==> config.mk <==
export PLATFORM = ihp-sg13g2
export DESIGN_NAME = key_array_controller
export DESIGN_NICKNAME = d
export VERILOG_FILES = /design/src/rtl/key_array_controller_pkg.sv /design/src/rtl/key_array_controller_key_channel.sv /design/src/rtl/key_array_controller.sv
export SDC_FILE = /design/constraint.sdc
export NUM_CORES = 1
export LEC_CHECK = 0
export BUFFER_PORTS_ARGS = -buffer_cell sg13g2_buf_2
export CORE_ASPECT_RATIO = 0.5
export CORE_MARGIN = 25
export CORE_UTILIZATION = 63
export DETAILED_ROUTE_END_ITERATION = 8
export PLACE_DENSITY = 0.88
export SYNTH_ARGS = -nofsm -noshare
export SYNTH_HDL_FRONTEND = slang
export SYNTH_SLANG_ARGS = --single-unit
==> constraint.sdc <==
create_clock -name clock -period 2.6 [get_ports clock]
set_clock_uncertainty 0.15 [all_clocks]
set_input_delay 0.52 -clock clock [delete_from_list [all_inputs] [get_ports clock]]
set_output_delay 0.52 -clock clock [all_outputs]
set_load 0.01 [all_outputs]
==> src/rtl/key_array_controller_pkg.sv <==
// rtl/key_array_controller_pkg.sv - shared state encoding and default intervals for the key array
package key_array_controller_pkg;

  typedef enum logic [1:0] {
    ST_IDLE    = 2'd0,
    ST_PRESSED = 2'd1,
    ST_REPEAT  = 2'd2
  } key_state_e;

  localparam int unsigned DEFAULT_NUM_KEYS        = 4;
  localparam int unsigned DEFAULT_DEBOUNCE_CYCLES = 250000;
  localparam int unsigned DEFAULT_HOLD_INTERVAL   = 50000000;
  localparam int unsigned DEFAULT_REPEAT_INTERVAL = 1000000;
  localparam int unsigned DEFAULT_TIMER_WIDTH     = 32;

endpackage

==> src/rtl/key_array_controller_key_channel.sv <==
// rtl/key_array_controller_key_channel.sv - one key: synchroniser, debouncer, press/hold/repeat FSM
module key_channel
  import key_array_controller_pkg::*;
#(
  parameter int unsigned DEBOUNCE_CYCLES = DEFAULT_DEBOUNCE_CYCLES,
  parameter int unsigned HOLD_INTERVAL   = DEFAULT_HOLD_INTERVAL,
  parameter int unsigned REPEAT_INTERVAL = DEFAULT_REPEAT_INTERVAL,
  parameter int unsigned TIMER_WIDTH     = DEFAULT_TIMER_WIDTH
) (
  input  logic clk_i,
  input  logic rst_ni,
  input  logic key_n_i,
  input  logic repeat_en_i,
  output logic pressed_o,
  output logic released_o,
  output logic repeat_o,
  output logic down_o,
  output logic held_o
);

  logic                   sync1_q, sync2_q, stable_q;
  logic [TIMER_WIDTH-1:0] deb_q, hold_q, rep_q;
  key_state_e             state_q;
  logic                   pressed_q, released_q, repeat_q, down_q, held_q;
  logic                   level_differs, level_accept;

  assign level_differs = (sync2_q != stable_q);
  // The FSM reacts in the same edge the debouncer accepts, so the pulse lands with the level flip.
  assign level_accept  = level_differs && (deb_q == TIMER_WIDTH'(DEBOUNCE_CYCLES - 1));

  always_ff @(posedge clk_i or negedge rst_ni) begin
    if (!rst_ni) begin
      sync1_q  <= 1'b1;
      sync2_q  <= 1'b1;
      stable_q <= 1'b1;
      deb_q    <= '0;
    end else begin
      sync1_q <= key_n_i;
      sync2_q <= sync1_q;
      if (!level_differs) begin
        deb_q <= '0;
      end else if (level_accept) begin
        deb_q    <= '0;
        stable_q <= sync2_q;
      end else begin
        deb_q <= deb_q + TIMER_WIDTH'(1);
      end
    end
  end

  always_ff @(posedge clk_i or negedge rst_ni) begin
    if (!rst_ni) begin
      state_q    <= ST_IDLE;
      hold_q     <= '0;
      rep_q      <= '0;
      pressed_q  <= 1'b0;
      released_q <= 1'b0;
      repeat_q   <= 1'b0;
      down_q     <= 1'b0;
      held_q     <= 1'b0;
    end else begin
      pressed_q  <= 1'b0;
      released_q <= 1'b0;
      repeat_q   <= 1'b0;
      case (state_q)
        ST_IDLE: begin
          if (level_accept && !sync2_q) begin
            pressed_q <= 1'b1;
            down_q    <= 1'b1;
            hold_q    <= '0;
            state_q   <= ST_PRESSED;
          end
        end
        ST_PRESSED, ST_REPEAT: begin
          // Outside IDLE an accepted level is always a release, and it beats any due repeat.
          if (level_accept) begin
            released_q <= 1'b1;
            down_q     <= 1'b0;
            held_q     <= 1'b0;
            hold_q     <= '0;
            rep_q      <= '0;
            state_q    <= ST_IDLE;
          end else if (state_q == ST_PRESSED) begin
            if (hold_q == TIMER_WIDTH'(HOLD_INTERVAL - 1)) begin
              held_q   <= 1'b1;
              rep_q    <= '0;
              repeat_q <= repeat_en_i;
              state_q  <= ST_REPEAT;
            end else begin
              hold_q <= hold_q + TIMER_WIDTH'(1);
            end
          end else if (!repeat_en_i) begin
            rep_q <= '0;
          end else if (rep_q == TIMER_WIDTH'(REPEAT_INTERVAL - 1)) begin
            repeat_q <= 1'b1;
            rep_q    <= '0;
          end else begin
            rep_q <= rep_q + TIMER_WIDTH'(1);
          end
        end
        default: state_q <= ST_IDLE;
      endcase
    end
  end

  assign pressed_o  = pressed_q;
  assign released_o = released_q;
  assign repeat_o   = repeat_q;
  assign down_o     = down_q;
  assign held_o     = held_q;

endmodule

==> src/rtl/key_array_controller.sv <==
// rtl/key_array_controller.sv - array of independent key channels plus the combined event flag
module key_array_controller
  import key_array_controller_pkg::*;
#(
  parameter int unsigned NUM_KEYS        = DEFAULT_NUM_KEYS,
  parameter int unsigned DEBOUNCE_CYCLES = DEFAULT_DEBOUNCE_CYCLES,
  parameter int unsigned HOLD_INTERVAL   = DEFAULT_HOLD_INTERVAL,
  parameter int unsigned REPEAT_INTERVAL = DEFAULT_REPEAT_INTERVAL,
  parameter int unsigned TIMER_WIDTH     = DEFAULT_TIMER_WIDTH
) (
  input  logic                clock,
  input  logic                resetn,
  input  logic [NUM_KEYS-1:0] KEY,
  input  logic [NUM_KEYS-1:0] repeat_enable,
  output logic [NUM_KEYS-1:0] key_pressed,
  output logic [NUM_KEYS-1:0] key_released,
  output logic [NUM_KEYS-1:0] key_repeat,
  output logic [NUM_KEYS-1:0] key_down,
  output logic [NUM_KEYS-1:0] key_held,
  output logic                any_event
);

  for (genvar g = 0; g < NUM_KEYS; g++) begin : g_key
    key_channel #(
      .DEBOUNCE_CYCLES(DEBOUNCE_CYCLES),
      .HOLD_INTERVAL  (HOLD_INTERVAL),
      .REPEAT_INTERVAL(REPEAT_INTERVAL),
      .TIMER_WIDTH    (TIMER_WIDTH)
    ) u_key_channel (
      .clk_i      (clock),
      .rst_ni     (resetn),
      .key_n_i    (KEY[g]),
      .repeat_en_i(repeat_enable[g]),
      .pressed_o  (key_pressed[g]),
      .released_o (key_released[g]),
      .repeat_o   (key_repeat[g]),
      .down_o     (key_down[g]),
      .held_o     (key_held[g])
    );
  end

  assign any_event = |{key_pressed, key_released, key_repeat};

endmodule

==> results of run 1 <==
==> critical path: cells and delay by family (launching register included) <==
family	cells	cell delay, ns
and+or+nand+nor	5	1.00
buffers and inverters	2	0.36
AOI/OAI and AO/OA	1	0.28
DFF	1	0.24
xor gates and xnor gates	1	0.15
==> Yosys cell counts (14+ instances only) <==
cell type and count:
dfrbpq_1 424, nor2_1 289, buf_1 273, o21ai_1 240, nand2_1 195, nand3_1 151
a21oi_1 118, inv_1 111, nand4_1 104, xnor2_1 100, buf_2 91, nor4_1 91
nor3_1 84, xor2_1 81, and2_1 80, a21o_1 66, buf_4 64, and4_1 63
and3_1 46, nand2b_1 36, buf_8 35, nor2b_1 23, nor4_2 21, or2_1 21
or4_1 15, nand3b_1 14
==> cell families (layout without fill, tap and decap cells) <==
| logic type | after synthesis | count (layout) | share of synthesized area |
|---|---|---|---|
| compound gates | 450 | 450 | 0.09802 |
| xor+xnor | 181 | 181 | 0.05822 |
| buf+inv | 577 | 409 | 0.1166 |
| flops | 424 | 424 | 0.4603 |
| mux | 10 | 10 | 0.004021 |
| simple gates | 1254 | 1254 | 0.2628 |
==> metal layers <==
| layer | vias to the layer above | global-route usage | share of wire |
|---|---|---|---|
| Metal4 | 5 | 0.001426 | 0.041 |
| Metal2 | 8874 | 0.2319 | 0.54 |
| Metal5 | - | 0 | 0.00038 |
| Metal3 | 647 | 0.1332 | 0.42 |
| Metal1 | 9675 | - | - |
==> registers in the layout, indices dropped and copies added (netlist names) <==
name and count:
g_key.u_key_channel.released_o 4, g_key.u_key_channel.held_o 4, g_key.u_key_channel.repeat_o 4, g_key.u_key_channel.down_o 4, g_key.u_key_channel.rep_q 128, g_key.u_key_channel.hold_q 128, g_key.u_key_channel.state_q 8, g_key.u_key_channel.sync2_q 4
g_key.u_key_channel.sync1_q 4, g_key.u_key_channel.pressed_o 4, g_key.u_key_channel.stable_q 4, g_key.u_key_channel.deb_q 128
==> power by group through the flow <==
| stage | Combinational [mW] | Clock [mW] | Sequential [mW] |
|---|---|---|---|
| after floorplan | 0.0937 | 0 | 8.92 |
| after global placement | 0.203 | 0 | 8.93 |
| after detailed placement | 0.210 | 0 | 8.93 |
| after CTS | 0.213 | 5.55 | 8.86 |
| after global routing | 0.235 | 5.78 | 8.86 |
| final | 0.212 | 5.52 | 8.86 |
==> metrics by stage <==
stage / util / cells / cell area [sq um]
after CTS: 0.6460 / 2728 / 45200
final: 0.6460 / 2728 / 45200
after global placement: 0.6039 / 2663 / 42250
after global routing: 0.6460 / 2728 / 45200
after detailed placement: 0.6039 / 2663 / 42250
after floorplan: - / 2896 / 45120
==> area by class of cell <==
type,instances,area share
multi-input cells,1895,0.4223
clock buffers,65,0.06523
inverters,112,0.01353
flip-flops and latches,424,0.4595
repair buffers,232,0.03942
==> worst max-delay path by stage <==
stage	startpoint	endpoint	slack, ns	depth (start not counted)
2_1_floorplan	g_key[1].u_key_channel.deb_q[14]	g_key[1].u_key_channel.rep_q[31]	0.78	13
3_3_place_gp	g_key[3].u_key_channel.deb_q[23]	g_key[3].u_key_channel.hold_q[17]	0.46	9
3_5_place_dp	g_key[1].u_key_channel.deb_q[14]	g_key[1].u_key_channel.rep_q[31]	0.34	9
4_1_cts	g_key[1].u_key_channel.deb_q[14]	g_key[1].u_key_channel.rep_q[13]	0.33	9
5_1_grt	g_key[3].u_key_channel.deb_q[23]	g_key[3].u_key_channel.hold_q[13]	0.13	9
6_report	g_key[1].u_key_channel.deb_q[14]	g_key[1].u_key_channel.rep_q[13]	0.29	9
==> impl_metrics.py, run 1 <==
metrics = {
    "clocking": {
        "cts_buffer_depth": 3,
        "h-tree-depth": 3,
        "cts_tree": "built",
        "ctsResizeCount": 0,
        "cts.sinks": 424,
        "clockRootBuffer": "buf_16",
        "cts_made_buffers": 62,
        "cts_setup_buffers": 0,
        "clk_pin_slew_worst_paths_ns": 0.02,
        "ctsHoldBuffers": 0,
        "clk_latency_ns": 0.29,
    },
    "floorplan": {
        "die_h_um": 239.2,
        "core_area_sq_mm": 0.06997,
        "num_rows": 49,
        "die_area_sq_mm": 0.1025,
        "die_x_um": 428.5,
        "taps": 0,
        "io_pins": 31,
        "initial_utilization": 0.6449,
    },
    "worst_setup_path": {
        "worstReg2RegEnd": "g_key[1].u_key_channel.rep_q[13]",
        "worst-r2r-cell-count": 9,
        "startpoint_type": "flop",
        "crit_required_ns": 2.61,
        "max_stage_delay_ns": 0.28,
        "cp_slowest_cell": "a221oi_1",
        "timing.rr.start": "g_key[1].u_key_channel.deb_q[14]",
        "cp-end-kind": "flop",
        "worst-endpoint-arrival_ns": 2.32,
        "crit_chain": "and4_1, and4_1, and4_1, a221oi_1, buf_1, buf_2, nor4_1, xnor2_1, nor2_1",
        "r2r_setup_slack_ns": 0.29,
        "cp_max_fo": 8,
        "cp_common_cell": "and4_1",
        "critical_path_class": "reg2reg",
    },
    "yosys": {
        "avgSynthCellArea_sq_um": 15.58,
        "synthesis.area_sq_mm": 0.04512,
        "synth_nets": 2906,
        "synth_top_cell_by_area": "dfrbpq_1",
        "yosys.area.top_type_share": 0.4603,
        "synth.distinct_cells": 37,
        "synth-main-ff-cell": "dfrbpq_1",
        "synthTopCellsByArea": "dfrbpq_1 46%, o21ai_1 4.8%, nor2_1 4.6%",
        "ys_seq_area_frac": 0.4603,
        "netlist_instances": 2896,
        "yosys_warnings": 1,
        "synth-seq-cells": 424,
    },
    "worst_hold_path": {
        "hold_end": "g_key[1].u_key_channel.sync2_q",
        "hold_depth": 0,
        "hold_start": "g_key[1].u_key_channel.sync1_q",
        "min_path_type": "reg2reg",
    },
    "routing": {
        "dr_total_vias": 19200,
        "first_pass_iters": 6,
        "wl_metal4_um": 2950,
        "avgRoutedWirePerCell_um": 26.15,
        "wl_metal2_um": 38570,
        "drt_iter0_drc": 1450,
        "routed_via_density": 7.038,
        "ant_nets": 0,
        "drcViolationCount": 0,
        "wirelength_um": 71320,
        "metal3_length_um": 29770,
    },
    "timing": {
        "fin_tns_setup_ns": 0,
        "setup_viol": 0,
        "holdWs_ns": 0.04082,
        "finalWorstSetupSlack_ns": 0.2941,
        "relSlewSlack": 0.7378,
        "drv_fanout": 0,
        "rsz0062_at_grt": "no",
        "timing.fmax_ghz": 0.4337,
        "hold_viol": 0,
        "fin_crit_sh": 0.8869,
        "max_slew.worst_pin.slew_ns": 0.6575,
        "drv_slew": 0,
        "post-route-min-period_ns": 2.306,
    },
    "run_status": {
        "status": "finished clean",
    },
    "layout": {
        "final_common_cell": "dfrbpq_1",
        "syn2layout_area_growth_pct": 0.1728,
        "register_area_sq_mm": 0.02077,
        "mostFrequentLayoutCells": "424 x dfrbpq_1, 289 x nor2_1, 240 x o21ai_1, 195 x nand2_1, 189 x buf_1",
        "drive_above_1_share": 0.05499,
        "num-nets-final": 2737,
        "multi_input_area_sq_mm": 0.01909,
        "n_antenna_cell": 0,
        "fill_cells": 3174,
    },
    "global_routing": {
        "grt_pass1_vias": 18770,
        "grtUsageTotal": 0.08915,
        "grt_pass1_wl_um": 117800,
        "antenna_found_initial": 0,
        "grt-ovfl-total": 0,
        "grt_max_degree": 9,
    },
    "placement": {
        "dp_hpwl_um": 50930,
        "dp_slack_ns": 0.3390,
        "place_congestion": 0.4600,
        "port_buffers": 30,
    },
    "power": {
        "pwr-share-seq": 0.607,
        "power_mw": 14.59,
        "p_comb_frac": 0.015,
        "p_int_mw": 12.52,
        "swShare": 0.1418,
        "pwr-share-clk": 0.378,
        "p_sw_mw": 2.070,
        "total_leakage_power_nw": 1843,
        "vdd_drop_max_mv": 4.660,
        "powerDensity_mw_per_mm2": 322.8,
    },
    "flow_run": {
        "drv_cap": 0,
    },
}
No activity file was read; power rests on OpenSTA's default activity.
==> inputs of run 2 (changes only) <==
==> constraint.sdc (replaced) <==
create_clock -name clock -period 2.2 [get_ports clock]
set_clock_uncertainty 0.15 [all_clocks]
set_input_delay 0.11 -clock clock [delete_from_list [all_inputs] [get_ports clock]]
set_output_delay 0.11 -clock clock [all_outputs]
set_load 0.01 [all_outputs]
==> run 2 against run 1 <==
Count of clock-buffer cells in the layout unchanged. Global-route usage about the same. Maximum frequency increased by 9.6%. Cell count increased by 1.7%.
==> impl_metrics.py, run 2 (synthesis results as in run 1) <==
metrics = {
    "run_status": {
        "status": "finished clean",
    },
    "placement": {
        "port_buffers": 30,
        "dp_hpwl_um": 51420,
        "place_congestion": 0.4579,
    },
    "worst_setup_path": {
        "startpoint": "g_key[3].u_key_channel.deb_q[0]",
        "cp_slowest_cell": "nand4_1",
        "critical_path_class": "reg2reg",
        "worst-path-stages": 7,
        "crit_buf_inv": 0,
        "critPathTopFamily": "simple AND/OR/NAND/NOR gates",
        "worst-endpoint-arrival_ns": 2.11,
        "cp_max_fo": 7,
        "crit_chain": "and4_1, and4_1, nand4_1, nor4_2, nand4_1, or3_1, a21oi_2",
        "max_stage_delay_ns": 0.34,
        "crit_required_ns": 2.21,
        "r2r_setup_slack_ns": 0.1,
        "worst-r2r-cell-count": 7,
        "timing.rr.start": "g_key[3].u_key_channel.deb_q[0]",
        "worstReg2RegEnd": "g_key[3].u_key_channel.deb_q[27]",
        "endpoint": "g_key[3].u_key_channel.deb_q[27]",
        "cp-end-kind": "flop",
        "startpoint_type": "flop",
    },
    "timing": {
        "holdWs_ns": 0.04244,
        "relSlewSlack": 0.7633,
        "post-route-min-period_ns": 2.105,
        "setup_viol": 0,
        "max_slew.worst_pin.slew_ns": 0.5935,
        "fin_crit_sh": 0.9566,
        "drv_slew": 0,
        "hold_viol": 0,
        "drv_fanout": 0,
        "timing.fmax_ghz": 0.4752,
    },
    "global_routing": {
        "grt-ovfl-total": 0,
        "grt_pass1_vias": 18830,
        "grtUsageTotal": 0.08963,
        "grt_pass1_wl_um": 118400,
        "antenna_found_initial": 0,
        "grt_max_degree": 9,
    },
    "clocking": {
        "cts_buffer_depth": 3,
        "cts_tree": "built",
        "clk_latency_ns": 0.29,
        "clk_pin_slew_worst_paths_ns": 0.02,
        "clockRootBuffer": "buf_16",
        "h-tree-depth": 3,
        "cts.sinks": 424,
        "cts_made_buffers": 62,
    },
    "power": {
        "total_leakage_power_nw": 1813,
        "vdd_drop_max_mv": 6.413,
        "powerDensity_mw_per_mm2": 376.8,
        "power_mw": 17.26,
    },
    "layout": {
        "top_regs": "g_key.u_key_channel.deb_q (128), g_key.u_key_channel.hold_q (128), g_key.u_key_channel.rep_q (128)",
        "mostFrequentLayoutCells": "424 x dfrbpq_1, 289 x nor2_1, 240 x o21ai_1, 205 x buf_1, 195 x nand2_1",
        "final_common_cell": "dfrbpq_1",
        "syn2layout_area_growth_pct": 1.480,
        "drive_above_1_share": 0.06306,
        "n_antenna_cell": 0,
        "num-nets-final": 2784,
    },
    "routing": {
        "dr_total_vias": 19470,
        "first_pass_iters": 5,
        "wirelength_um": 72040,
        "drt_iter0_drc": 1515,
        "avgRoutedWirePerCell_um": 25.96,
        "routed_via_density": 7.015,
        "drcViolationCount": 0,
        "ant_nets": 0,
    },
    "floorplan": {
        "die_h_um": 239.2,
        "die_x_um": 428.5,
        "num_rows": 49,
        "io_pins": 31,
        "initial_utilization": 0.6449,
        "die_area_sq_mm": 0.1025,
        "taps": 0,
        "core_area_sq_mm": 0.06997,
    },
    "flow_run": {
        "drv_cap": 0,
    },
    "worst_hold_path": {
        "min_path_type": "reg2reg",
    },
}
## run 2: how the worst min path moves through the flow
stage,from,endpoint,cells after the start,slack (ns)
after floorplan,KEY[0],g_key[0].u_key_channel.sync1_q,1,0.01
after global placement,g_key[1].u_key_channel.sync1_q,g_key[1].u_key_channel.sync2_q,0,0.04
after detailed placement,g_key[3].u_key_channel.sync1_q,g_key[3].u_key_channel.sync2_q,0,0.04
after CTS,g_key[1].u_key_channel.sync1_q,g_key[1].u_key_channel.sync2_q,0,0.04
after global routing,g_key[3].u_key_channel.sync1_q,g_key[3].u_key_channel.sync2_q,0,0.05
final,g_key[3].u_key_channel.sync1_q,g_key[3].u_key_channel.sync2_q,0,0.04
## run 2: area by class of cell
cell class                      instances  area (sq um)
Multi-Input combinational cell       1895         19110
Sequential cell                       424         20770
Inverter                              112         611.5
Timing Repair Buffer                  279          2353
Clock buffer                           65          2948
Fill cell                            3125         24180
## run 2: repair_timing
item	4_1_cts	5_1_grt
endpoints found under the setup margin	0	126
endpoints found under the hold margin	13	0
resized for setup	0	3
setup buffers	0	18
hold buffers	9	0
## run 2: power by group
group          internal, mW  switching, mW
logic                0.0760          0.187
clock network          4.29           2.23
registers              10.4         0.0271
total                  14.8           2.44
## run 2: through the flow
| stage | instance area, sq um | worst slack (ns) | setup TNS (ns) | cells | util |
|---|---|---|---|---|---|
| finish | 45790 | 0.09543 | 0 | 2775 | 0.6545 |
| global route | 45790 | -0.01836 | -0.04394 | 2775 | 0.6545 |
| CTS | 45620 | 0.03873 | 0 | 2757 | 0.6520 |
| global placement | 42530 | 0.1503 | 0 | 2683 | 0.6078 |
| floorplan | 45120 | 0.3843 | 0 | 2896 | - |
| detailed placement | 42530 | 0.07898 | 0 | 2683 | 0.6078 |
## run 2: layer usage
| layer | global-route usage | part of all wire | vias up | wire [um] |
|---|---|---|---|---|
| Metal5 | 0 | 0.00017 | - | 12 |
| Metal4 | 0.003911 | 0.053 | 4 | 3795 |
| Metal3 | 0.1311 | 0.42 | 667 | 29990 |
| Metal2 | 0.2343 | 0.53 | 9036 | 38240 |
| Metal1 | - | - | 9759 | - |
==> inputs of run 3 (changes only) <==
--- a/config.mk
+++ b/config.mk
@@ -6,11 +6,12 @@
 export NUM_CORES = 1
 export LEC_CHECK = 0
 export BUFFER_PORTS_ARGS = -buffer_cell sg13g2_buf_2
+export CAP_MARGIN = 20
 export CORE_ASPECT_RATIO = 0.5
 export CORE_MARGIN = 25
 export CORE_UTILIZATION = 63
 export DETAILED_ROUTE_END_ITERATION = 8
-export PLACE_DENSITY = 0.88
+export PLACE_DENSITY = 0.83
 export SYNTH_ARGS = -nofsm -noshare
 export SYNTH_HDL_FRONTEND = slang
 export SYNTH_SLANG_ARGS = --single-unit
==> run 3 against run 2 <==
Global-route usage down 0.24 points. Combinational power decreased by 2%. Register-to-register slack got worse by 0.02 ns. Critical path depth rose by 4. Largest cell class unchanged. Largest power group unchanged.
==> impl_metrics.py, run 3 (synthesis results as in run 1) <==
metrics = {
    "run_status": {
        "status": "finished clean",
    },
    "routing": {
        "drt_iter0_drc": 1212,
        "dr_total_vias": 18950,
        "wirelength_um": 70040,
        "ant_nets": 0,
        "first_pass_iters": 5,
        "routed_via_density": 6.830,
        "drcViolationCount": 0,
        "avgRoutedWirePerCell_um": 25.25,
    },
    "power": {
        "vdd_drop_max_mv": 8.377,
        "total_leakage_power_nw": 1806,
        "p_comb_frac": 0.015,
        "p_sw_mw": 2.432,
        "power_mw": 17.24,
        "p_int_mw": 14.81,
        "powerDensity_mw_per_mm2": 377.3,
        "pwr-share-clk": 0.378,
        "swShare": 0.1410,
        "pwr-share-seq": 0.607,
    },
    "floorplan": {
        "die_h_um": 239.2,
        "die_area_sq_mm": 0.1025,
        "initial_utilization": 0.6449,
        "die_x_um": 428.5,
        "taps": 0,
        "io_pins": 31,
        "num_rows": 49,
        "core_area_sq_mm": 0.06997,
    },
    "global_routing": {
        "grt_pass1_vias": 18740,
        "grt-ovfl-total": 0,
        "grt_pass1_wl_um": 116100,
        "grt_max_degree": 9,
        "grtUsageTotal": 0.08724,
        "antenna_found_initial": 0,
    },
    "clocking": {
        "clockRootBuffer": "buf_16",
        "cts_tree": "built",
        "cts_buffer_depth": 3,
        "h-tree-depth": 3,
        "cts_made_buffers": 62,
        "clk_latency_ns": 0.28,
        "cts.sinks": 424,
        "clk_pin_slew_worst_paths_ns": 0.02,
    },
    "timing": {
        "hold_viol": 0,
        "drv_fanout": 0,
        "timing.fmax_ghz": 0.4714,
        "fin_crit_sh": 0.9641,
        "max_slew.worst_pin.slew_ns": 0.6270,
        "relSlewSlack": 0.7499,
        "post-route-min-period_ns": 2.121,
        "drv_slew": 0,
        "rsz0062_at_grt": "no",
        "fin_tns_setup_ns": 0,
        "setup_viol": 0,
    },
    "worst_setup_path": {
        "worst-r2r-cell-count": 11,
        "cp_max_fo": 8,
        "cp-end-kind": "flop",
        "worst-endpoint-arrival_ns": 2.13,
        "startpoint_type": "flop",
        "crit_required_ns": 2.21,
        "critical_path_class": "reg2reg",
        "r2r_setup_slack_ns": 0.08,
    },
    "layout": {
        "final_common_cell": "dfrbpq_1",
        "syn2layout_area_growth_pct": 1.258,
        "drive_above_1_share": 0.06092,
        "n_antenna_cell": 0,
        "num-nets-final": 2783,
        "post-route-cell-area_sq_mm": 0.04569,
        "top_regs": "g_key.u_key_channel.deb_q (128), g_key.u_key_channel.hold_q (128), g_key.u_key_channel.rep_q (128)",
        "mostFrequentLayoutCells": "424 x dfrbpq_1, 289 x nor2_1, 240 x o21ai_1, 211 x buf_1, 195 x nand2_1",
        "fill_cells": 3207,
    },
    "placement": {
        "place_congestion": 0.4547,
        "dp_hpwl_um": 50410,
        "port_buffers": 30,
        "place_area_sq_mm": 0.04249,
    },
    "worst_hold_path": {
        "min_path_type": "reg2reg",
        "hold_depth": 0,
    },
    "flow_run": {
        "drv_cap": 0,
    },
}
==> run 3: cell count changes in the layout (fill, tap and decap cells not counted) <==
cell	before	now
and4_1	62	63
and4_2	2	1
buf_1	205	211
buf_2	53	52
buf_8	7	2
dlygate4sd3_1	9	8
or3_1	11	10
or3_2	0	1
==> run 3: final timing paths <==
check,from,end
setup reg to reg,g_key[0].u_key_channel.deb_q[4],g_key[0].u_key_channel.hold_q[13]
hold reg to reg,g_key[3].u_key_channel.sync1_q,g_key[3].u_key_channel.sync2_q
setup / recovery,g_key[0].u_key_channel.deb_q[4],g_key[0].u_key_channel.hold_q[13]
hold / removal,g_key[3].u_key_channel.sync1_q,g_key[3].u_key_channel.sync2_q
max in group asynchronous,resetn,g_key[3].u_key_channel.rep_q[12]
min in group asynchronous,resetn,g_key[1].u_key_channel.rep_q[31]
==> run 3: layout make-up <==
class,instances,area (sq um),area share
Clock buffer,65,2948,0.06453
Sequential cell,424,20770,0.4546
Multi-Input combinational cell,1895,19110,0.4182
Timing Repair Buffer,278,2253,0.04932
Inverter,112,611.5,0.01338
==> run 3: worst max-delay path, stage by stage (launching register included) <==
cell and delay (ns):
dfrbpq_1 0.23, nor4_2 0.16, nand4_1 0.19, nor4_2 0.16, buf_2 0.14, nand2_2 0.11
a221oi_1 0.25, buf_1 0.13, buf_1 0.13, buf_2 0.15, nand3_1 0.12, a21oi_2 0.08
==> run 3: repair_timing <==
| item | 4_1_cts | 5_1_grt |
|---|---|---|
| setup endpoints to repair | 6 | 72 |
| pin swaps | 1 | 7 |
| setup buffers | 2 | 9 |
| endpoints found under the hold margin | 14 | 0 |
| hold buffers | 8 | 0 |
| gates cloned | 0 | 0 |
| gates resized for setup | 0 | 8 |
==> run 3: layer usage <==
layer	vias up	track usage	wire length [um]	part of all wire
Metal1	9772	-	-	-
Metal4	0	0.001181	2167	0.031
Metal3	423	0.1333	29930	0.43
Metal5	-	0	0	0
Metal2	8752	0.2235	37940	0.54
==> run 3: power by group through the flow <==
stage	sequential, mW	clock, mW	combinational, mW
after floorplan	10.5	0	0.111
final	10.5	6.51	0.258
after global routing	10.5	6.85	0.288
after CTS	10.5	6.56	0.257
after detailed placement	10.6	0	0.246
after global placement	10.5	0	0.242
==> run 3: stage by stage <==
stage	hold WS [ns]	instances	util	setup WS (ns)
2_1_floorplan	0.01084	2896	-	0.3843
3_3_place_gp	0.03734	2687	0.6069	0.1210
3_5_place_dp	0.04815	2690	0.6072	-0.004681
4_1_cts	0.04203	2765	0.6515	0.07487
5_1_grt	0.06511	2774	0.6530	0.003086
6_report	0.05752	2774	0.6530	0.07887
